[config.mk]
export PLATFORM = ihp-sg13g2
export DESIGN_NAME = gru_sequence_ctrl_flat
export DESIGN_NICKNAME = d
export VERILOG_FILES = /design/src/rtl/gru_sequence_ctrl_if.sv /design/src/rtl/gru_sequence_ctrl.sv /design/src/flat_wrapper.sv
export SDC_FILE = /design/constraint.sdc
export NUM_CORES = 1
export LEC_CHECK = 0
export BUFFER_PORTS_ARGS = -buffer_cell sg13g2_buf_2
export CAP_MARGIN = 0
export CORE_UTILIZATION = 35
export DETAILED_ROUTE_END_ITERATION = 7
export SETUP_SLACK_MARGIN = 0.1
export SLEW_MARGIN = 20
export SYNTH_ARGS = -nofsm -noshare
export SYNTH_HDL_FRONTEND = slang
export SYNTH_SLANG_ARGS = --single-unit
[constraint.sdc]
create_clock -name clk -period 14.3 [get_ports clk]
set_input_delay 0.715 -clock clk [delete_from_list [all_inputs] [get_ports clk]]
set_output_delay 0.715 -clock clk [all_outputs]
set_load 0.02 [all_outputs]
[src/rtl/gru_sequence_ctrl_if.sv]
// Handshake bundle for gru_sequence_ctrl: x stream in, gruCell recurrent loop,
// final hidden-state stream out, plus status.
interface gru_sequence_ctrl_if #(
   parameter int WIDTH  = 16,
   parameter int x_SIZE = 8,
   parameter int h_SIZE = 8,
   parameter int STEP_W = 8
);
   logic                    in_valid;
   logic                    in_ready;
   logic                    in_first;
   logic                    in_last;
   logic signed [WIDTH-1:0] in_x        [0:x_SIZE-1];
   logic signed [WIDTH-1:0] cell_x_t    [0:x_SIZE-1];
   logic signed [WIDTH-1:0] cell_h_prev [0:h_SIZE-1];
   logic signed [WIDTH-1:0] cell_h_t    [0:h_SIZE-1];
   logic                    out_valid;
   logic                    out_ready;
   logic signed [WIDTH-1:0] out_h       [0:h_SIZE-1];
   logic [STEP_W-1:0]       step_count;
   logic                    busy;

   modport master (
      output in_valid, in_first, in_last, in_x,
      output cell_h_t, out_ready,
      input  in_ready, cell_x_t, cell_h_prev,
      input  out_valid, out_h, step_count, busy
   );

   modport slave (
      input  in_valid, in_first, in_last, in_x,
      input  cell_h_t, out_ready,
      output in_ready, cell_x_t, cell_h_prev,
      output out_valid, out_h, step_count, busy
   );
endinterface

[src/rtl/gru_sequence_ctrl.sv]
// Sequences x_t vectors through a fixed-latency gruCell and feeds h_t back
// as h_t_minus_1; the final hidden state leaves on a valid/ready stream.
module gru_sequence_ctrl #(
   parameter int WIDTH        = 16,
   parameter int NFRAC        = 12,
   parameter int x_SIZE       = 8,
   parameter int h_SIZE       = 8,
   parameter int CELL_LATENCY = 3,
   parameter int STEP_W       = 8
) (
   input logic          clk,
   input logic          reset,
   gru_sequence_ctrl_if.slave bus
);
   localparam int CNT_W = $clog2(CELL_LATENCY + 1);

   if (CELL_LATENCY < 1 || NFRAC < 0 || NFRAC >= WIDTH) begin : g_bad_param
      $error("gru_sequence_ctrl: illegal parameter set");
   end

   typedef enum logic [1:0] {IDLE, WAIT, OUT} state_e;

   state_e                  state_q, state_d;
   logic [CNT_W-1:0]        cnt_q, cnt_d;
   logic                    last_q, last_d;
   logic [STEP_W-1:0]       step_q, step_d;
   logic                    load_x, clear_h, capture_h;
   logic signed [WIDTH-1:0] x_q [0:x_SIZE-1];
   logic signed [WIDTH-1:0] h_q [0:h_SIZE-1];

   always_comb begin
      state_d   = state_q;
      cnt_d     = cnt_q;
      last_d    = last_q;
      step_d    = step_q;
      load_x    = 1'b0;
      clear_h   = 1'b0;
      capture_h = 1'b0;
      unique case (state_q)
         IDLE: begin
            if (bus.in_valid) begin
               load_x  = 1'b1;
               last_d  = bus.in_last;
               cnt_d   = CNT_W'(CELL_LATENCY);
               state_d = WAIT;
               if (bus.in_first) begin
                  clear_h = 1'b1;
                  step_d  = '0;
               end
            end
         end
         WAIT: begin
            // cell output is only trusted on the last edge of the window
            if (cnt_q == CNT_W'(1)) begin
               capture_h = 1'b1;
               if (step_q != '1) step_d = step_q + 1'b1;
               state_d = last_q ? OUT : IDLE;
            end else begin
               cnt_d = cnt_q - 1'b1;
            end
         end
         OUT: begin
            if (bus.out_ready) state_d = IDLE;
         end
         default: state_d = IDLE;
      endcase
   end

   always_ff @(posedge clk or posedge reset) begin
      if (reset) begin
         state_q <= IDLE;
         cnt_q   <= '0;
         last_q  <= 1'b0;
         step_q  <= '0;
      end else begin
         state_q <= state_d;
         cnt_q   <= cnt_d;
         last_q  <= last_d;
         step_q  <= step_d;
      end
   end

   always_ff @(posedge clk or posedge reset) begin
      if (reset) begin
         x_q <= '{default: '0};
         h_q <= '{default: '0};
      end else begin
         if (load_x) x_q <= bus.in_x;
         if (clear_h) h_q <= '{default: '0};
         else if (capture_h) h_q <= bus.cell_h_t;
      end
   end

   assign bus.in_ready    = (state_q == IDLE);
   assign bus.out_valid   = (state_q == OUT);
   assign bus.busy        = (state_q != IDLE);
   assign bus.step_count  = step_q;
   assign bus.cell_x_t    = x_q;
   assign bus.cell_h_prev = h_q;
   assign bus.out_h       = h_q;
endmodule

[src/flat_wrapper.sv]
// flat-port wrapper written by rule: the top's interface ports become plain ports
module gru_sequence_ctrl_flat 
#(
   parameter int WIDTH        = 16,
   parameter int NFRAC        = 12,
   parameter int x_SIZE       = 8,
   parameter int h_SIZE       = 8,
   parameter int CELL_LATENCY = 3,
   parameter int STEP_W       = 8
)
  (clk, reset, bus_in_valid, bus_in_first, bus_in_last, bus_in_x, bus_cell_h_t, bus_out_ready, bus_in_ready, bus_cell_x_t, bus_cell_h_prev, bus_out_valid, bus_out_h, bus_step_count, bus_busy);
  gru_sequence_ctrl_if #(.WIDTH(WIDTH), .x_SIZE(x_SIZE), .h_SIZE(h_SIZE), .STEP_W(STEP_W)) bus_i ();
  input logic clk;
  input logic reset;
  input wire logic [$bits(bus_i.in_valid)-1:0] bus_in_valid;
  input wire logic [$bits(bus_i.in_first)-1:0] bus_in_first;
  input wire logic [$bits(bus_i.in_last)-1:0] bus_in_last;
  input wire logic [$bits(bus_i.in_x)-1:0] bus_in_x;
  input wire logic [$bits(bus_i.cell_h_t)-1:0] bus_cell_h_t;
  input wire logic [$bits(bus_i.out_ready)-1:0] bus_out_ready;
  output wire logic [$bits(bus_i.in_ready)-1:0] bus_in_ready;
  output wire logic [$bits(bus_i.cell_x_t)-1:0] bus_cell_x_t;
  output wire logic [$bits(bus_i.cell_h_prev)-1:0] bus_cell_h_prev;
  output wire logic [$bits(bus_i.out_valid)-1:0] bus_out_valid;
  output wire logic [$bits(bus_i.out_h)-1:0] bus_out_h;
  output wire logic [$bits(bus_i.step_count)-1:0] bus_step_count;
  output wire logic [$bits(bus_i.busy)-1:0] bus_busy;
  assign bus_i.in_valid = bus_in_valid;
  assign bus_i.in_first = bus_in_first;
  assign bus_i.in_last = bus_in_last;
  assign bus_i.in_x = {>>{bus_in_x}};
  assign bus_i.cell_h_t = {>>{bus_cell_h_t}};
  assign bus_i.out_ready = bus_out_ready;
  assign bus_in_ready = bus_i.in_ready;
  assign bus_cell_x_t = {>>{bus_i.cell_x_t}};
  assign bus_cell_h_prev = {>>{bus_i.cell_h_prev}};
  assign bus_out_valid = bus_i.out_valid;
  assign bus_out_h = {>>{bus_i.out_h}};
  assign bus_step_count = bus_i.step_count;
  assign bus_busy = bus_i.busy;
  gru_sequence_ctrl #(.WIDTH(WIDTH), .NFRAC(NFRAC), .x_SIZE(x_SIZE), .h_SIZE(h_SIZE), .CELL_LATENCY(CELL_LATENCY), .STEP_W(STEP_W)) u_core (.clk(clk), .reset(reset), .bus(bus_i));
endmodule
==> results, run 1 <==
- The total count of hold-check failures in the final report was 0.
- The most common cell after layout, fill and taps aside is sg13g2_buf_2.
- The number of antenna diodes in the final layout is 0.
- After routing the design area is about 28000 sq um.
- STA puts the critical path data required time at approximately 14000 ps.
- The via count of the first global-routing pass is a little over 10000.
- The count of vias placed by the detailed router is approximately 9300.
- The initial utilization of the core area, before any placement, comes to about 35%.
- The detailed router's first-iteration violation count is between 400 and 500.
- Ranked by total cell area, the synthesized netlist is headed by sg13g2_dfrbpq_1 (63%), sg13g2_mux2_1 (11%), sg13g2_nand2_1 (9.1%).
- Setup repair after global routing left no endpoint under its margin.
- The library cell occupying the most area in the post-synthesis netlist is sg13g2_dfrbpq_1.
- The y dimension of the die is between 200 and 300 um.
- The critical setup path kind is primary input to flip-flop.
- Adding up every negative setup slack in the final design gives 0 ps.
- The number of clock buffers inserted by TritonCTS is 43.
- The worst min-delay path category is flip-flop to flip-flop.
- In this run the clock root is driven by a sg13g2_buf_8.
- The synthesized area per cell is between 20 and 25 sq um.
- The global routing usage summed across all routing layers is around 8.8%.
- The hold-fix buffer count after cts is 0.
- Along the worst path, the maximum fanout reaches 8.
- The number of ports placed on the die boundary is roughly 660.
- The pin count of the biggest net entering global routing is 9.
- For this run, design rule violations remaining after detail routing come to 0.
- Setup violations remaining at the end of the flow were counted as 0.
- CTS built an H-tree with a depth of 3.
- Clock skew on the completed layout was measured at around 7.6 ps.
- The core region is roughly 59000 sq um.
- The design received a total of 0 well taps at floorplan.
- Across the VDD grid, the largest voltage drop is between 1.5 and 2 mV.
- The floorplan die width is ~280 um.
- The library cells used most frequently in the layout, excluding fill and tap cells, are sg13g2_buf_2 (656), sg13g2_dfrbpq_1 (269), sg13g2_nand2_1 (262).
- Fill cells in the final layout number about 3400.
- The area share of the largest cell type after synthesis is between 60% and 70%.
- The total congestion overflow is 0.
- The floorplan row count is 64.
- The max-fanout violation count is 0.
- For this run, the number of Yosys warnings is 1.
- In this run, distinct cell masters in the synthesized netlist total 26.
- In the final design database the tool counted 1944 nets.
- The detail route stage leaves a number of antenna-violating nets equal to 0.
- The first-pass GRT wire length is ~78 mm.
- The smallest clock period supported by the final layout is computed as 2599 ps.
- STA classifies the critical path endpoint as a flip-flop.
- At the worst endpoint, the arrival time is ~2800 ps.
- On the final layout, the worst hold slack is just over 300 ps.
- The worst slack after detailed placement is around 11000 ps.
- After technology mapping, the gate count stands at approximately 1000.
- The area growth from synthesis to layout is 34.12%.
- The quantity of I/O buffers inserted on ports is roughly 660.
- The run finished with clean final reports.
- The total routed wirelength is between 50 and 60 mm.
- The relative max-transition margin is roughly 85%.
- Static timing analysis puts the maximum clock frequency at between 300 and 400 MHz.
- The count of clock tree sinks is between 200 and 300.
- After detailed routing, the average wire length per cell comes to roughly 33 um.
- For this design the ratio of total power to cell area is approximately 120 nW/um^2.
- The via density per instance is about 5.5.
- The number of synthesized register bits is between 200 and 300.
- The clock transition time at the flip-flop clock pins of the worst setup and hold paths is around 30 ps.
- The floorplan step defined a die boundary enclosing about 78000 sq um.
- The worst path uses 18.17% of the clock period.
- The cell leakage power is about 2200 nW.
- The startpoint type of the worst setup path is a primary input.
- In the post-route analysis, the smallest setup slack over all paths is roughly 12000 ps.
- The post-CTS setup buffer count is 0.
- The max-capacitance violation count is 0.
- The routability congestion estimate from global placement is 0.6362.
- Of the synthesized area, sequential elements account for between 60% and 70%.
- TritonCTS built the clock tree.
- For the worst-skew pair, the clock arrives at the later sink with an insertion delay of approximately 300 ps.
- The completed layout was analyzed and its total power is ~3.5 mW.
- The number of antenna violations at the first check in global routing is 0.
- Counting along the longest clock path gives a buffer depth of 3.
- For the pin with the worst max-slew slack, the measured transition is between 300 and 400 ps.
- The number of nets in the synthesized netlist is approximately 1300.
- The fraction of final layout cells sized beyond drive strength 1 is roughly 42%.
- Detailed placement ended at an HPWL of 47.34 mm.
- The area after detailed placement is roughly 26000 sq um.
- The count of pins over their slew limit came to 0.
- The post-cts sizing count is 0.
- Summing every instance area after synthesis gives 20960 sq um.
- The number of detailed-route iterations in the first pass is 4.
per-stage QoR:
stage	cells	util [%]
after floorplan	1046	-
after global placement	1637	44.09
after detailed placement	1637	44.09
after CTS	1687	47.56
after global routing	1687	47.56
final	1687	47.56
Yosys cell counts, drive strengths merged:
cell type and number:
nand2b 3, nand3 1, inv 12, nor2 6, and4 1, a22oi 5, nor2b 5, mux2 129
a21oi 137, o21ai 10, or2 2, a221oi 2, nor4 1, buf 190, or3 1, dfrbpq 269
nand2 263, nand4 4, nor3 2, and2 3
kinds of logic after synthesis:
logic type / share of synthesized area (%)
AO/OA/AOI/OAI: 6.760
flip-flops: 62.87
AND/OR/NAND/NOR: 10.50
buffers and inverters: 8.700
multiplexers: 11.17
per-layer routing:
metal | wire (um) | up-vias | GRT usage [%]
Metal1 | - | 4828 | -
Metal2 | 29110 | 4382 | 20.73
Metal3 | 26630 | 72 | 14.91
Metal4 | 647 | 0 | 0
Metal5 | 0 | - | 0
power breakdown:
group	internal (mW)	switching, mW	total (mW)
clock network	0.456	0.225	0.682
logic	0.482	0.647	1.13
registers	1.52	0.164	1.68
total	2.45	1.04	3.49
cell type report:
cell class                 count  area, sq um  area share, %
sequential                   269        13180          46.88
timing repair buffer         781         6858          24.40
multi-input combinational    575         5958          21.20
clock buffer                  50         2050          7.294
inverter                      12        65.32         0.2324
registers in the layout, summed over array words and instances (netlist names):
signal                  flops
u_core.state_q              2
u_core.bus.cell_x_t       128
u_core.bus.cell_h_prev    128
u_core.bus.step_count       8
u_core.cnt_q                2
u_core.last_q               1
worst paths after layout:
| kind | startpoint | to | slack (ps) | cells past startpoint |
|---|---|---|---|---|
| min reg2reg | u_core.bus.cell_h_prev[105] | u_core.bus.cell_h_prev[105] | 310 | 2 |
| min | u_core.bus.cell_h_prev[105] | u_core.bus.cell_h_prev[105] | 310 | 2 |
| max in group asynchronous | reset | u_core.bus.cell_h_prev[13] | 12250 | 8 |
| max | bus_in_valid | u_core.bus.cell_x_t[121] | 11700 | 11 |
| max reg2reg | u_core.state_q[0] | u_core.bus.cell_x_t[121] | 11760 | 11 |
| min in group asynchronous | reset | u_core.bus.cell_x_t[64] | 720 | 2 |
critical path: stages:
cell and delay [ps]:
sg13g2_buf_2 60, sg13g2_and2_1 160, sg13g2_buf_1 180, sg13g2_buf_1 180, sg13g2_buf_1 210, sg13g2_buf_1 240
sg13g2_buf_1 190, sg13g2_buf_1 190, sg13g2_buf_1 190, sg13g2_buf_1 240, sg13g2_mux2_1 220
No activity file was read; power rests on OpenSTA's default activity.
==> run 2: changes to the inputs <==
==> constraint.sdc (replaced) <==
create_clock -name clk -period 2.55 [get_ports clk]
set_input_delay 0.1275 -clock clk [delete_from_list [all_inputs] [get_ports clk]]
set_output_delay 0.1275 -clock clk [all_outputs]
set_load 0.02 [all_outputs]
==> results, run 2 (synthesized netlist as in run 1, its figures left out) <==
- The final worst-path setup slack is 836.7 ps (was 11700 ps).
- The post-layout utilization of the core is 54.64% (was 47.56%).
- The setup slack of the most critical reg-to-reg path is 840 ps (was 11760 ps).
- The number of nets with antenna violations after detailed routing was 0 (unchanged).
- The post-layout instance count excluding filler cells is 1945 (was 1687).
- The floorplan die width came to 279.7 um (unchanged).
- The endpoint of the most critical register-to-register path is u_core.bus.cell_x_t[6] (was u_core.bus.cell_x_t[121]).
- The die outline area is 78240 sq um (unchanged).
- The internal cell power is 14.00 mW (was 2.454 mW).
- The floorplan row count is 64 (unchanged).
- The number of well taps is 0 (unchanged).
- The power per cell area was 623.3 nW/um^2 (was 124.2 nW/um^2).
- The post-cts sizing count is 0 (unchanged).
- The routability congestion estimate from global placement is 0.6116 (was 0.6362).
- The total routed wirelength is 66.88 mm (was 56.39 mm).
- The y dimension of the die was 279.7 um (unchanged).
- The reg-to-reg startpoint is u_core.state_q[0] (unchanged).
- The launch instance of the worst min-delay path is bus_cell_h_t[57] (was u_core.bus.cell_h_prev[105]).
- The number of nets in the final layout is 2202 (was 1944).
- The clock tree buffer depth came to 3 (unchanged).
- The hold-fix buffer count after cts was 244 (was 0).
- The maximum fanout along the worst path is 8 (unchanged).
- The max-fanout violation count is 0 (unchanged).
- The clock root buffer was sg13g2_buf_8 (unchanged).
- The worst min-delay path category was primary input to flip-flop (was flip-flop to flip-flop).
- The total net switching power was 6.131 mW (was 1.036 mW).
- The endpoint with the worst hold slack is u_core.bus.cell_h_prev[57] (was u_core.bus.cell_h_prev[105]).
- The number of clock buffers inserted by TritonCTS was 43 (unchanged).
- The worst hold path depth is 3 (was 2).
- The total congestion overflow is 0 (unchanged).
- The DRC violations left is 0 (unchanged).
- The required arrival time at the worst endpoint is 2730 ps (was 14480 ps).
- The part of the total power dissipated in combinational logic is 33.7% (was 32.4%).
- The total placed cells including tap cells is 1645 (was 1637).
- The worst slack after detailed placement was 848.8 ps (was 11350 ps).
- Leading cell types in the layout, fill and taps excluded: sg13g2_buf_2 (665), sg13g2_dfrbpq_1 (269), sg13g2_nand2_1 (262) (was sg13g2_buf_2 (656), sg13g2_dfrbpq_1 (269), sg13g2_nand2_1 (262)).
- The count of clock tree sinks came to 269 (unchanged).
- The worst path in the final design needs a cycle of 1713 ps, including I/O delays and setup.
- The via count of the first global-routing pass was 11428 (was 10114).
- The area of all placed cells without fillers is 32300 sq um (was 28110 sq um).
- The area growth from synthesis to layout came to 54.09% (was 34.12%).
- The number of antenna violations at the first check in global routing came to 0 (unchanged).
- The type of element capturing the critical path is a flip-flop (unchanged).
- The post-CTS setup buffer count is 0 (unchanged).
- The final critical-path share of the clock period is between 60% and 70%.
- The final setup skew is 9.039 ps (was 7.637 ps).
- The first-pass GRT wire length was 93.54 mm (was 78.40 mm).
- The sequential fraction of design power is 47.2% (was 48.1%).
- The relative max-transition margin came to 87.21% (was 85.45%).
- The clock network latency to the later pin of the worst-skew pair was 310 ps (was 300 ps).
- The arrival time of data at the critical path endpoint came to 1890 ps (was 2770 ps).
- The count of endpoints failing setup in the final report is 0 (unchanged).
- The count of pins over their slew limit is 0 (unchanged).
- The global routing usage summed across all routing layers is 10.53% (was 8.783%).
- The most common cell after layout, fill and taps aside is sg13g2_buf_2 (unchanged).
- The worst-margin pin slew is 320.8 ps (was 364.9 ps).
- The cell leakage power is 2001 nW (was 2152 nW).
- The area after detailed placement is 26160 sq um (was 26060 sq um).
- The count of antenna diodes in the layout is 0 (unchanged).
- The estimated wirelength of the detail-placed design came to 49.48 mm (was 47.34 mm).
- The number of ports placed on the die boundary is 657 (unchanged).
- The wire length per cell after detailed routing was 34.39 um (was 33.42 um).
- The via density per instance is 5.572 (was 5.502).
- The count of vias placed by the detailed router was 10838 (was 9282).
- The clock transition time at the flip-flop clock pins of the worst setup and hold paths is 30 ps (about the same).
- The effective utilization at floorplan is 35.46% (unchanged).
- The startpoint type of the worst setup path is a flip-flop (was primary input).
- The final setup TNS was 0 ps (unchanged).
- The number of detailed-route iterations in the first pass was 5 (was 4).
- The fraction of final layout cells sized beyond drive strength 1 came to 37.12% (was 42.09%).
- The pin count of the biggest net entering global routing was 9 (unchanged).
- The quantity of I/O buffers inserted on ports is 656 (unchanged).
- The depth of the worst register-to-register path is 6 (was 11).
- The total chip power is 20.13 mW (was 3.492 mW).
- The max-capacitance violation count was 0 (unchanged).
- The switching fraction of total power is 30.46% (was 29.66%).
- The placeable core region is 59110 sq um (unchanged).
- The detailed router's first-iteration violation count is 682 (was 412).
- The critical setup path kind is flip-flop to flip-flop (was primary input to flip-flop).
- Derived from the worst setup path, the maximum achievable clock frequency is 583.7 MHz.
- The clock tree from TritonCTS is built (unchanged).
- The clock network power share is 19.0% (was 19.5%).
- The worst ir drop on vdd is 16.71 mV (was 1.866 mV).
- The total count of hold-check failures in the final report is 0 (unchanged).
- Status: finished clean (unchanged).
- Unrepaired setup endpoints after global routing: false (unchanged).
- The worst hold slack after final layout is 26.58 ps (was 309.0 ps).
- The number of H-tree branching levels is 3 (unchanged).
run 2: cell types whose count changed in the layout (fill, tap and decap cells not counted), sizes merged:
cell	previous run	this run
buf	831	839
dlygate4sd3	0	250
run 2: layer usage:
| metal | vias to the layer above | wire length [um] | global-route usage, % |
|---|---|---|---|
| Metal1 | 5352 | - | - |
| Metal2 | 5273 | 36980 | 26.84 |
| Metal3 | 211 | 28230 | 16.02 |
| Metal4 | 2 | 1619 | 0.3462 |
| Metal5 | - | 50 | 0 |
run 2: how the worst max path moves through the flow:
stage / start / to / slack, ps / cells past startpoint
floorplan: reset / u_core.bus.cell_h_prev[0] / 1040 / 1
global placement: u_core.state_q[0] / u_core.bus.cell_x_t[27] / 880 / 6
detailed placement: u_core.state_q[0] / u_core.bus.cell_x_t[107] / 850 / 6
CTS: u_core.state_q[0] / u_core.bus.cell_x_t[107] / 860 / 6
global route: u_core.state_q[0] / u_core.bus.cell_x_t[6] / 720 / 6
finish: u_core.state_q[0] / u_core.bus.cell_x_t[6] / 840 / 6
run 2: area by class of cell:
| class | count | area, sq um |
|---|---|---|
| Inverter | 12 | 70.76 |
| Timing Repair Buffer | 1039 | 11040 |
| Clock buffer | 50 | 2050 |
| Multi-Input combinational cell | 575 | 5958 |
| Fill cell | 3008 | 26810 |
| Sequential cell | 269 | 13180 |
run 2: power groups by stage:
stage / Sequential, mW / Combinational, mW / Clock [mW]
2_1_floorplan: 10.3 / 2.95 / 0
3_3_place_gp: 9.46 / 6.38 / 0
3_5_place_dp: 9.50 / 6.44 / 0
4_1_cts: 9.46 / 6.70 / 3.87
5_1_grt: 9.67 / 7.20 / 4.03
6_report: 9.50 / 6.79 / 3.83
run 2: worst max-delay path, cell delays in order (launching register included):
cell and delay (ps):
sg13g2_dfrbpq_1 220, sg13g2_nor2_2 150, sg13g2_and2_1 310, sg13g2_buf_4 220, sg13g2_buf_1 220, sg13g2_buf_1 260, sg13g2_mux2_1 210
==> run 3: changes to the inputs <==
==> constraint.sdc (replaced) <==
create_clock -name clk -period 1.76 [get_ports clk]
set_input_delay 0.088 -clock clk [delete_from_list [all_inputs] [get_ports clk]]
set_output_delay 0.088 -clock clk [all_outputs]
set_load 0.02 [all_outputs]
==> results, run 3 (synthesized netlist as in run 1, its figures left out) <==
- The clock network power share was 19.1% (was 19.0%).
- The number of detailed-route iterations in the first pass came to 5 (unchanged).
- The routability congestion estimate from global placement was 0.6084 (was 0.6116).
- The max-fanout violation count is 0 (unchanged).
- The fraction of final layout cells sized beyond drive strength 1 is 37.12% (about the same).
- The minimum clock period after layout is 1473 ps (was 1713 ps).
- The number of ports placed on the die boundary is 657 (unchanged).
- The footprint of the multi-input gates is 5962 sq um (was 5958 sq um).
- The via density per instance is 5.572 (about the same).
- The post-CTS setup buffer count is 0 (unchanged).
- The total count of hold-check failures in the final report is 0 (unchanged).
- The global routing usage summed across all routing layers was 10.55% (was 10.53%).
- The total congestion overflow is 0 (unchanged).
- The estimated wirelength of the detail-placed design is 49.24 mm (was 49.48 mm).
- The clock tree from TritonCTS is built (unchanged).
- The count of vias placed by the detailed router is 10943 (was 10838).
- The switching fraction of total power is 30.41% (was 30.46%).
- The DRC violations left was 0 (unchanged).
- The relative max-transition margin is 89.74% (was 87.21%).
- The count of endpoints failing setup in the final report is 0 (unchanged).
- The pin count of the biggest net entering global routing is 9 (unchanged).
- The effective utilization at floorplan is 35.46% (unchanged).
- The detailed router's first-iteration violation count came to 692 (was 682).
- The count of antenna diodes in the layout is 0 (unchanged).
- The via count of the first global-routing pass is 11434 (was 11428).
- The required arrival time at the worst endpoint is 1930 ps (was 2730 ps).
- The beginning of the critical path was u_core.state_q[0] (unchanged).
- The arrival time of data at the critical path endpoint was 1640 ps (was 1890 ps).
- The kind of cell with the highest combined delay on the critical path is buffers and inverters (unchanged).
- The y dimension of the die is 279.7 um (unchanged).
- The combined buffer and inverter count along the critical path was 2 (was 3).
- The maximum fanout along the worst path came to 8 (unchanged).
- The worst ir drop on vdd is 9.977 mV (was 16.71 mV).
- The clock tree buffer depth came to 3 (unchanged).
- The number of antenna violations at the first check in global routing is 0 (unchanged).
- The power per cell area is 896.4 nW/um^2 (was 623.3 nW/um^2).
- The largest stage delay on the critical path is 270 ps (was 310 ps).
- The count of pins over their slew limit was 0 (unchanged).
- The area growth from synthesis to layout is 55.35% (was 54.09%).
- The count of clock tree sinks is 269 (unchanged).
- The final critical-path share of the clock period is 83.70% (was 67.19%).
- The clock network latency to the later pin of the worst-skew pair was 310 ps (about the same).
- The max-capacitance violation count came to 0 (unchanged).
- The sequential fraction of design power is 47.2% (about the same).
- The final setup skew is 8.773 ps (was 9.039 ps).
- The die outline area is 78240 sq um (unchanged).
- Unrepaired setup endpoints after global routing: false (unchanged).
- The floorplan die width is 279.7 um (unchanged).
- The type of element capturing the critical path is a flip-flop (unchanged).
- The startpoint type of the worst setup path is a flip-flop (unchanged).
- The launch instance of the worst min-delay path was bus_out_ready (was bus_cell_h_t[57]).
- The wire length per cell after detailed routing is 33.93 um (was 34.39 um).
- The floorplan row count came to 64 (unchanged).
- The number of nets with antenna violations after detailed routing is 0 (unchanged).
- The clock transition time at the flip-flop clock pins of the worst setup and hold paths is 30 ps (about the same).
- The total placed cells including tap cells is 1656 (was 1645).
- The worst slack after detailed placement is 177.6 ps (was 848.8 ps).
- Cell chain of the critical path: nor2_2 > and2_1 > buf_2 > buf_1 > mux2_1 (was nor2_2 > and2_1 > buf_4 > buf_1 > buf_1 > mux2_1).
- The number of H-tree branching levels is 3 (unchanged).
- The most common cell after layout, fill and taps aside is sg13g2_buf_2 (unchanged).
- The reg-to-reg startpoint is u_core.state_q[0] (unchanged).
- The post-layout instance count excluding filler cells came to 1964 (was 1945).
- The peak clock frequency supported by timing is 678.9 MHz (was 583.7 MHz).
- The number of well taps is 0 (unchanged).
- The critical setup path kind is flip-flop to flip-flop (unchanged).
- The number of nets in the final layout is 2221 (was 2202).
- The worst-margin pin slew is 257.2 ps (was 320.8 ps).
- The slowest cell on the critical path is sg13g2_and2_1 (unchanged).
- The final worst-path setup slack is 287.0 ps (was 836.7 ps).
- The total net switching power is 8.875 mW (was 6.131 mW).
- The placeable core region is 59110 sq um (unchanged).
- The quantity of I/O buffers inserted on ports came to 656 (unchanged).
- The first-pass GRT wire length came to 94.02 mm (was 93.54 mm).
- The number of clock buffers inserted by TritonCTS is 43 (unchanged).
- The worst min-delay path category is primary input to flip-flop (unchanged).
- The combined flip-flop and latch cell area came to 13180 sq um (unchanged).
- The cell leakage power was 1994 nW (was 2001 nW).
- Status: finished clean (unchanged).
- The part of the total power dissipated in combinational logic is 33.7% (about the same).
- The final setup TNS came to 0 ps (unchanged).
- The clock root buffer is sg13g2_buf_8 (unchanged).
- Leading cell types in the layout, fill and taps excluded: sg13g2_buf_2 (667), sg13g2_dfrbpq_1 (269), sg13g2_nand2_1 (262) (was sg13g2_buf_2 (665), sg13g2_dfrbpq_1 (269), sg13g2_nand2_1 (262)).
- The total routed wirelength is 66.64 mm (was 66.88 mm).
- The fill cell total of the finished layout is 2956 (was 3008).
- The internal cell power is 20.31 mW (was 14.00 mW).
[run 3: changes by cell type in the layout (fill, tap and decap cells not counted), sizes merged]
| cell | delta |
|---|---|
| dlygate4sd3 | +8 |
| buf | +11 |
[run 3: final timing paths]
path / to / slack (ps) / cells past startpoint
max: u_core.bus.cell_x_t[10] / 290 / 5
min: u_core.state_q[1] / 30 / 3
max reg2reg: u_core.bus.cell_x_t[10] / 290 / 5
min reg2reg: u_core.bus.cell_h_prev[79] / 310 / 2
max in group asynchronous: u_core.bus.cell_h_prev[87] / 1080 / 5
min in group asynchronous: u_core.bus.cell_x_t[106] / 140 / 3
[run 3: power by group through the flow]
stage               Sequential (mW)  Combinational, mW  Clock [mW]
finish                         13.8               9.83        5.56
global route                   14.0               10.5        5.86
CTS                            13.7               9.73        5.63
detailed placement             13.8               9.37           0
global placement               13.7               9.26           0
floorplan                      14.9               4.28           0
[run 3: per-layer routing]
layer   global-route usage, %  wire [um]
Metal4                 0.2802       1545
Metal5                      0          0
Metal2                  27.20      37040
Metal3                  15.86      28060
[run 3: per-stage QoR]
| step | total power, mW | area (sq um) | util, % | hold slack [ps] |
|---|---|---|---|---|
| final | 29.19 | 32560 | 55.09 | 34.40 |
| after global routing | 30.34 | 32560 | 55.09 | 0.4387 |
| after CTS | 29.08 | 32560 | 55.08 | 3.643 |
| after detailed placement | 23.12 | 26290 | 44.49 | 259.5 |
| after global placement | 22.98 | 26290 | 44.49 | 256.5 |
| after floorplan | 19.15 | 20970 | - | 183.6 |
[run 3: tightest hold or removal path: cells and delay by family]
kind | cells | cell delay, ps
AO/OA/AOI/OAI | 1 | 80
buffers and inverters | 1 | 50
AND/OR/NAND/NOR | 1 | 70
[run 3: repair_timing]
action,in CTS,in global routing
gates resized for setup,0,1
endpoints found under the hold margin,258,0
endpoints found under the setup margin,0,61
hold buffers,258,0
[run 3: area by class of cell]
type	instances	share of cell area (%)
clock buffer	50	6.297
sequential	269	40.47
timing repair buffer	1058	34.70
inverter	12	0.2173
multi-input combinational	575	18.31
